**config.mk**
```make
export PLATFORM = ihp-sg13g2
export DESIGN_NAME = frame_stack
export DESIGN_NICKNAME = d
export VERILOG_FILES = /design/src/rtl/frame_stack.sv
export SDC_FILE = /design/constraint.sdc
export NUM_CORES = 2
export LEC_CHECK = 0
export ABC_AREA = 1
export BUFFER_PORTS_ARGS = -buffer_cell sg13g2_buf_2
export CELL_PAD_IN_SITES_DETAIL_PLACEMENT = 1
export CELL_PAD_IN_SITES_GLOBAL_PLACEMENT = 2
export CORE_MARGIN = 25
export CORE_UTILIZATION = 37
export CTS_CLUSTER_SIZE = 7
export DETAILED_ROUTE_END_ITERATION = 6
export PLACE_DENSITY = 0.8
export REMOVE_ABC_BUFFERS = 1
export SYNTH_ARGS = -nofsm -noshare
export SYNTH_HDL_FRONTEND = slang
export SYNTH_SLANG_ARGS = --single-unit
```
**constraint.sdc**
```tcl
create_clock -name clk -period 1.2 [get_ports clk]
set_input_delay 0.12 -clock clk [delete_from_list [all_inputs] [get_ports clk]]
set_output_delay 0.12 -clock clk [all_outputs]
set_load 0.03 [all_outputs]
```
**src/rtl/frame_stack.sv**
```systemverilog
// frame_stack: LIFO of DEPTH 256-bit register-file frames (call pushes, ret pops). Optional sticky err via FRAME_STACK_ERR_EN.
// Latency: push stored at the call edge; popped frame and restore pulse are registered, 1 cycle after ret.
// Backpressure: none; overflow, underflow and call+ret conflicts are dropped, and full/empty come from the registered count.
module frame_stack #(
  parameter int DEPTH = 8
) (
  input  logic                       clk,
  input  logic                       rst_n,
  input  logic                       call,
  input  logic                       ret,
  input  logic [255:0]               frameIn,
  output logic [255:0]               frameOut,
  output logic                       restore,
  output logic                       full,
  output logic                       empty,
  output logic [$clog2(DEPTH):0]     count,
  output logic                       err
);

  localparam int AW = $clog2(DEPTH);
  localparam logic [AW:0] FULL_CNT = DEPTH[AW:0];

  logic [255:0]  mem [DEPTH];
  logic          push_ok;
  logic          pop_ok;
  logic [AW:0]   top_cnt;
  logic [AW-1:0] wr_idx;
  logic [AW-1:0] rd_idx;

  assign full    = (count == FULL_CNT);
  assign empty   = (count == '0);
  assign push_ok = call & ~ret & ~full;
  assign pop_ok  = ret & ~call & ~empty;
  assign top_cnt = count - 1'b1;
  assign wr_idx  = count[AW-1:0];
  assign rd_idx  = top_cnt[AW-1:0];

  always_ff @(posedge clk or negedge rst_n) begin
    if (!rst_n) begin
      count    <= '0;
      restore  <= 1'b0;
      frameOut <= '0;
    end else begin
      restore <= pop_ok;
      if (push_ok) begin
        count <= count + 1'b1;
      end else if (pop_ok) begin
        count    <= top_cnt;
        frameOut <= mem[rd_idx];
      end
    end
  end

  // Frame storage is deliberately not reset: slots above count are never read.
  always_ff @(posedge clk) begin
    if (push_ok) begin
      mem[wr_idx] <= frameIn;
    end
  end

`ifdef FRAME_STACK_ERR_EN
  logic err_q;
  logic proto_err;

  assign proto_err = (call & ret) | (call & ~ret & full) | (ret & ~call & empty);

  always_ff @(posedge clk or negedge rst_n) begin
    if (!rst_n) begin
      err_q <= 1'b0;
    end else if (proto_err) begin
      err_q <= 1'b1;
    end
  end

  assign err = err_q;
`else
  assign err = 1'b0;
`endif

endmodule

```
== Yosys cells after proc, flatten, opt, wreduce, memory -nomap -nowiden ==
Memories as Yosys holds them, arrays and structs flattened. A register that Yosys moved wholly into a read port is not among the register bits.
Cells that the tools add are included.
Storage, ports and cells
  bits in writable memories: 2048
  word-level logic and storage cells: 23
  register bits: 5
  memories: 1
Memory list
  mem: depth 8, width 256, rd ports 1, clocked after memory_dff 1, write ports 1, RTL line 23  | logic [255:0] mem [DEPTH];
Cells by class
  mux-type cells: 4
  bitwise operators: 9
  add/subtract/negate cells: 2
  equal/unequal tests: 1
  reductions and logical operators: 4
Operator list (number)
  2-to-1 mux 4 bit: 2
  inverter 1 bit: 5
  adder 4 x 1 -> 4 bit, second input constant: 1
  bitwise AND 1 bit: 4
  equality test 4 bit, second input constant: 1
  zero test 4 bit: 1
  subtractor 4 x 1 -> 4 bit, second input constant: 1
  2-to-1 mux 1 bit: 2
  AND reduction 2 bit: 1
  nonzero test 2 bit: 1
  zero test 1 bit: 1

== Longest topological paths before layout ==
  depth in word-level cells: 5
  gate-level depth with buffers: 13
  gate-level depth less buffers: 8

== Worst setup path before layout ==
OpenSTA, ideal clock, no wires.
  kind: register -> register
  from: reg count[0]
  to: mem mem[4][243]
  data arrival time: 1187 ps
  path slack: -113 ps
  library setup time: 126 ps
  buffers on the path: 7
  cell stages (with the launch flop): 14
  period minus slack after synthesis: 1313 ps
  cells stage by stage: dfrbpq_1 > buf_4 > nor2_2 > nand3_1 > buf_2 > nand3_1 > buf_2 > nor2_2 > buf_8 > buf_16 > buf_16 > buf_8 > nand2_2 > o21ai_1
On the way
  cells in the longest elaborated chain, start to end: 5
RTL lines
  start, declared: RTL line 16  | output logic [$clog2(DEPTH):0] count,
  start signal, assigned: RTL line 46  | count <= count + 1'b1;
  start signal, assigned: RTL line 48  | count <= top_cnt;
  equality test 4 bit: RTL line 30  | assign full = (count == FULL_CNT);
  inverter 1 bit: RTL line 32  | assign push_ok = call & ~ret & ~full;
  bitwise AND 1 bit: RTL line 32
  2-to-1 mux 1 bit: RTL line 56  | if (push_ok) begin
  2-to-1 mux 1 bit (not written as such): RTL line 57  | mem[wr_idx] <= frameIn;
  end, declared: RTL line 23
Parallel ways exist; a longest one is shown, timed or not.

== Worst setup path in the final report ==
  from: reg count[1]
  to: reg frameOut[65] (read register of mem)
On the way
  cells in the longest elaborated chain, start to end: 5
  elaborated cells on any way between the ends: 9
RTL lines
  equality test 4 bit: RTL line 30
  inverter 1 bit: RTL line 32
  bitwise AND 1 bit: RTL line 32
  inverter 1 bit (no line)
  AND reduction 2 bit (no line)
  end, declared: RTL line 12  | output logic [255:0] frameOut,
Parallel ways exist; a longest one is shown, timed or not.
A chain may end at the register's enable or synchronous reset.

==> run summary <==
Skew-Pair Late Insertion Delay = 0.51 ns
Gr ovfl total = 0
Non-Filler Instances = 18,200
Row count = 199
CP bufs+invs = 8
Final Hold Viols = 0
DP Worst Slack = -0.879 ns
Slew HR = 0.872
WHS = 0.202 ns
I/O pin total = 524
Die X = 806 um
Antenna Nets Post-Route = 0
Yosys Warn Count = 1
Synthesized area = 0.211 sq mm
Share of post-route cells with drive strength above 1 = 0.145
Crit end category = flip-flop
Largest net degree at the start of global routing = 17
Metal3 WL = 222,000 um
CTS tree = done
Least-Margin Pin Slew = 0.321 ns
Register area share after synthesis = 0.535
Worst-case vdd ir drop = 70.5 mV
Cell count after synthesis = 14,000
Area Growth Syn to Fin = 29.5%
Failing checks = fanout limit, setup timing
CTS max path bufs = 4
Reg power frac = 0.452
Worst-path cell chain = nor2_2, buf_2, buf_2, buf_8, xnor2_1, buf_8, buf_16, buf_16, buf_16, buf_8, nor2_1, nand2_1, nand3_1, nand2_1
Tap Count = 0
Slack of the critical path = -0.412 ns
Worst path slowest cell = dfrbpq_2
Detailed Route WL = 508,000 um
Slew Viols, Final = 0
Syn_area_per_cell = 15.1 sq um
HPWL Detailed = 391,000 um
Tmin final = 1.61 ns
CORE AREA = 0.568 sq mm
DR vias = 94,000
Crit path max fanout = 8
Power Density = 1330 mW/mm^2
Seq cells post-synth = 2,309
CTS buffer count = 399
Gate power share = 0.326
Max-fanout violation count = 4
PortBufs = 522
Vias per std cell = 5.15
NetSw = 0.101 W
GRT Total Usage = 0.0972
CTS root buf = buf_16
Wirelength per Cell = 27.8 um
DRT Pass-1 Iters = 5
Final Cycle Share = 1.34
Clock Pin Slew Worst Setup and Hold Paths = 0.03 ns
# H-tree levels = 6
Crit path arrival time = 1.99 ns
Die ar. = 0.650 sq mm
Die Span Y = 806 um
Metal2 Wirelength = 281,000 um
Nets@finish = 18,400
RSZ-0062 raised after global routing = true
CP Class = reg -> reg
Final TNS setup = -357.42 ns
Initial Util = 0.372
Final GP Congestion = 0.480
Vias in the first global route = 101,000
Clk sinks = 2,309
Crit path largest cell delay = 0.20 ns
Commonest non-fill, non-tap cells in the layout = nand2_1, dfrbpq_1, o21ai_1, tiehi, inv_1
Clk_skew = 0.0156 ns
Clock power frac = 0.222
DR WL Metal4 = 5250 um
CP top delay family = buffers and inverters
Outcome = complete, but fails checks
Initial DRC Count = 3,428
Maximum clock frequency = 0.620 GHz
Yosys cell types = 23
Worst Hold Class = in -> reg
Number of remaining DRC errors = 0
Sw Ratio = 0.276
Pleak = 18,800 nW
Most common cell after layout, fill and taps aside = nand2_1
Worst Path Required = 1.57 ns
Final setup violation count = 2,155
Placed cells = 17,300
Startpoint Class = flip-flop
Global-route wire length before repair = 750,000 um
Initial antenna violation count = 7
Pint = 0.264 W
Max Cap Viol = 0
==> power groups by stage <==
stage,logic (W),clock network [W],registers (W)
CTS,0.117,0.0816,0.165
global placement,0.106,0,0.165
floorplan,0.0441,0,0.166
global route,0.133,0.0846,0.167
detailed placement,0.109,0,0.165
finish,0.119,0.0811,0.165
==> cells by family after synthesis <==
logic type,after synthesis,synth area share
AND/OR/NAND/NOR,6752,0.244
buffers and inverters,2626,0.122
flip-flops,2309,0.535
AO/OA/AOI/OAI,2282,0.0979
XOR/XNOR,6,0.000412
other,2,0.0000686
==> timing repair <==
action                                  in CTS  in global routing
resized for setup                          383                493
setup buffers                               57                 88
pin swaps                                   85                 74
hold endpoints to repair                  2059                 35
cloned                                       0                  0
hold buffers                               328                 26
endpoints found under the setup margin    2313               2403
==> layout make-up <==
cell class                 instances  area (sq um)
tie                             2049         14900
inverter                        1463          7980
multi-input combinational       9040         73200
antenna                            2          10.9
timing repair buffer            2926         44200
sequential                      2309        113000
fill                           38700        294000
clock buffer                     453         20500
clock inverter                     1          5.44
==> cell usage after synthesis <==
library cell,count,area (sq um)
buf_8,203,4790
o21ai_1,2198,19900
nor2b_1,225,2040
nor2_1,639,4640
inv_1,1457,7930
buf_4,281,4080
nand2b_1,605,5490
nand2_2,32,348
nand3b_1,20,254
nand2_1,4708,34200
nand4_1,1,10.9
dfrbpq_1,2309,113000
tiehi,1,7.26
nor2_2,4,43.5
buf_2,295,2680
a21oi_1,84,762
tielo,1,7.26
nor3_1,17,154
buf_16,93,4220
nand3_1,501,4550
xnor2_1,6,87.1
buf_1,291,2110
inv_2,6,43.5
==> sequential cells by signal (all words and copies together), names as in the netlist <==
register  cells
count         4
frameOut    256
mem        2048
restore       1
==> path summary, 6_finish.rpt <==
path | startpoint | endpoint | slack [ns] | cells after the start
setup / recovery | count[1] | frameOut[65] | -0.41 | 14
hold / removal | frameIn[7] | mem[2][7] | 0.20 | 4
setup reg to reg | count[1] | frameOut[65] | -0.41 | 14
hold reg to reg | mem[3][79] | mem[3][79] | 0.28 | 2
max in group asynchronous | rst_n | frameOut[122] | 0.37 | 6
min in group asynchronous | rst_n | frameOut[216] | 0.33 | 3
==> metrics by stage <==
step | total power, W | utilization | instance area (sq um)
after floorplan | 0.210 | - | 208000
after global placement | 0.271 | 0.420 | 239000
after detailed placement | 0.274 | 0.420 | 239000
after CTS | 0.363 | 0.472 | 268000
after global routing | 0.385 | 0.482 | 274000
final | 0.365 | 0.482 | 274000
==> worst register-to-register path: cells and delay by family (launching register included) <==
kind	cells	stage delay (ns)
xor gates and xnor gates	1	0.11
buffers and inverters	8	0.76
DFF	1	0.20
and+or+nand+nor	5	0.43
==> per-layer routing <==
layer   vias to the layer above  global-route usage  share of wire
Metal2                    42000               0.237           0.55
Metal1                    51500                   -              -
Metal3                      599               0.158           0.44
Metal4                        6            0.000519          0.010
Metal5                        -                   0       0.000075
Note: power is estimated with default switching activity, not from simulation.
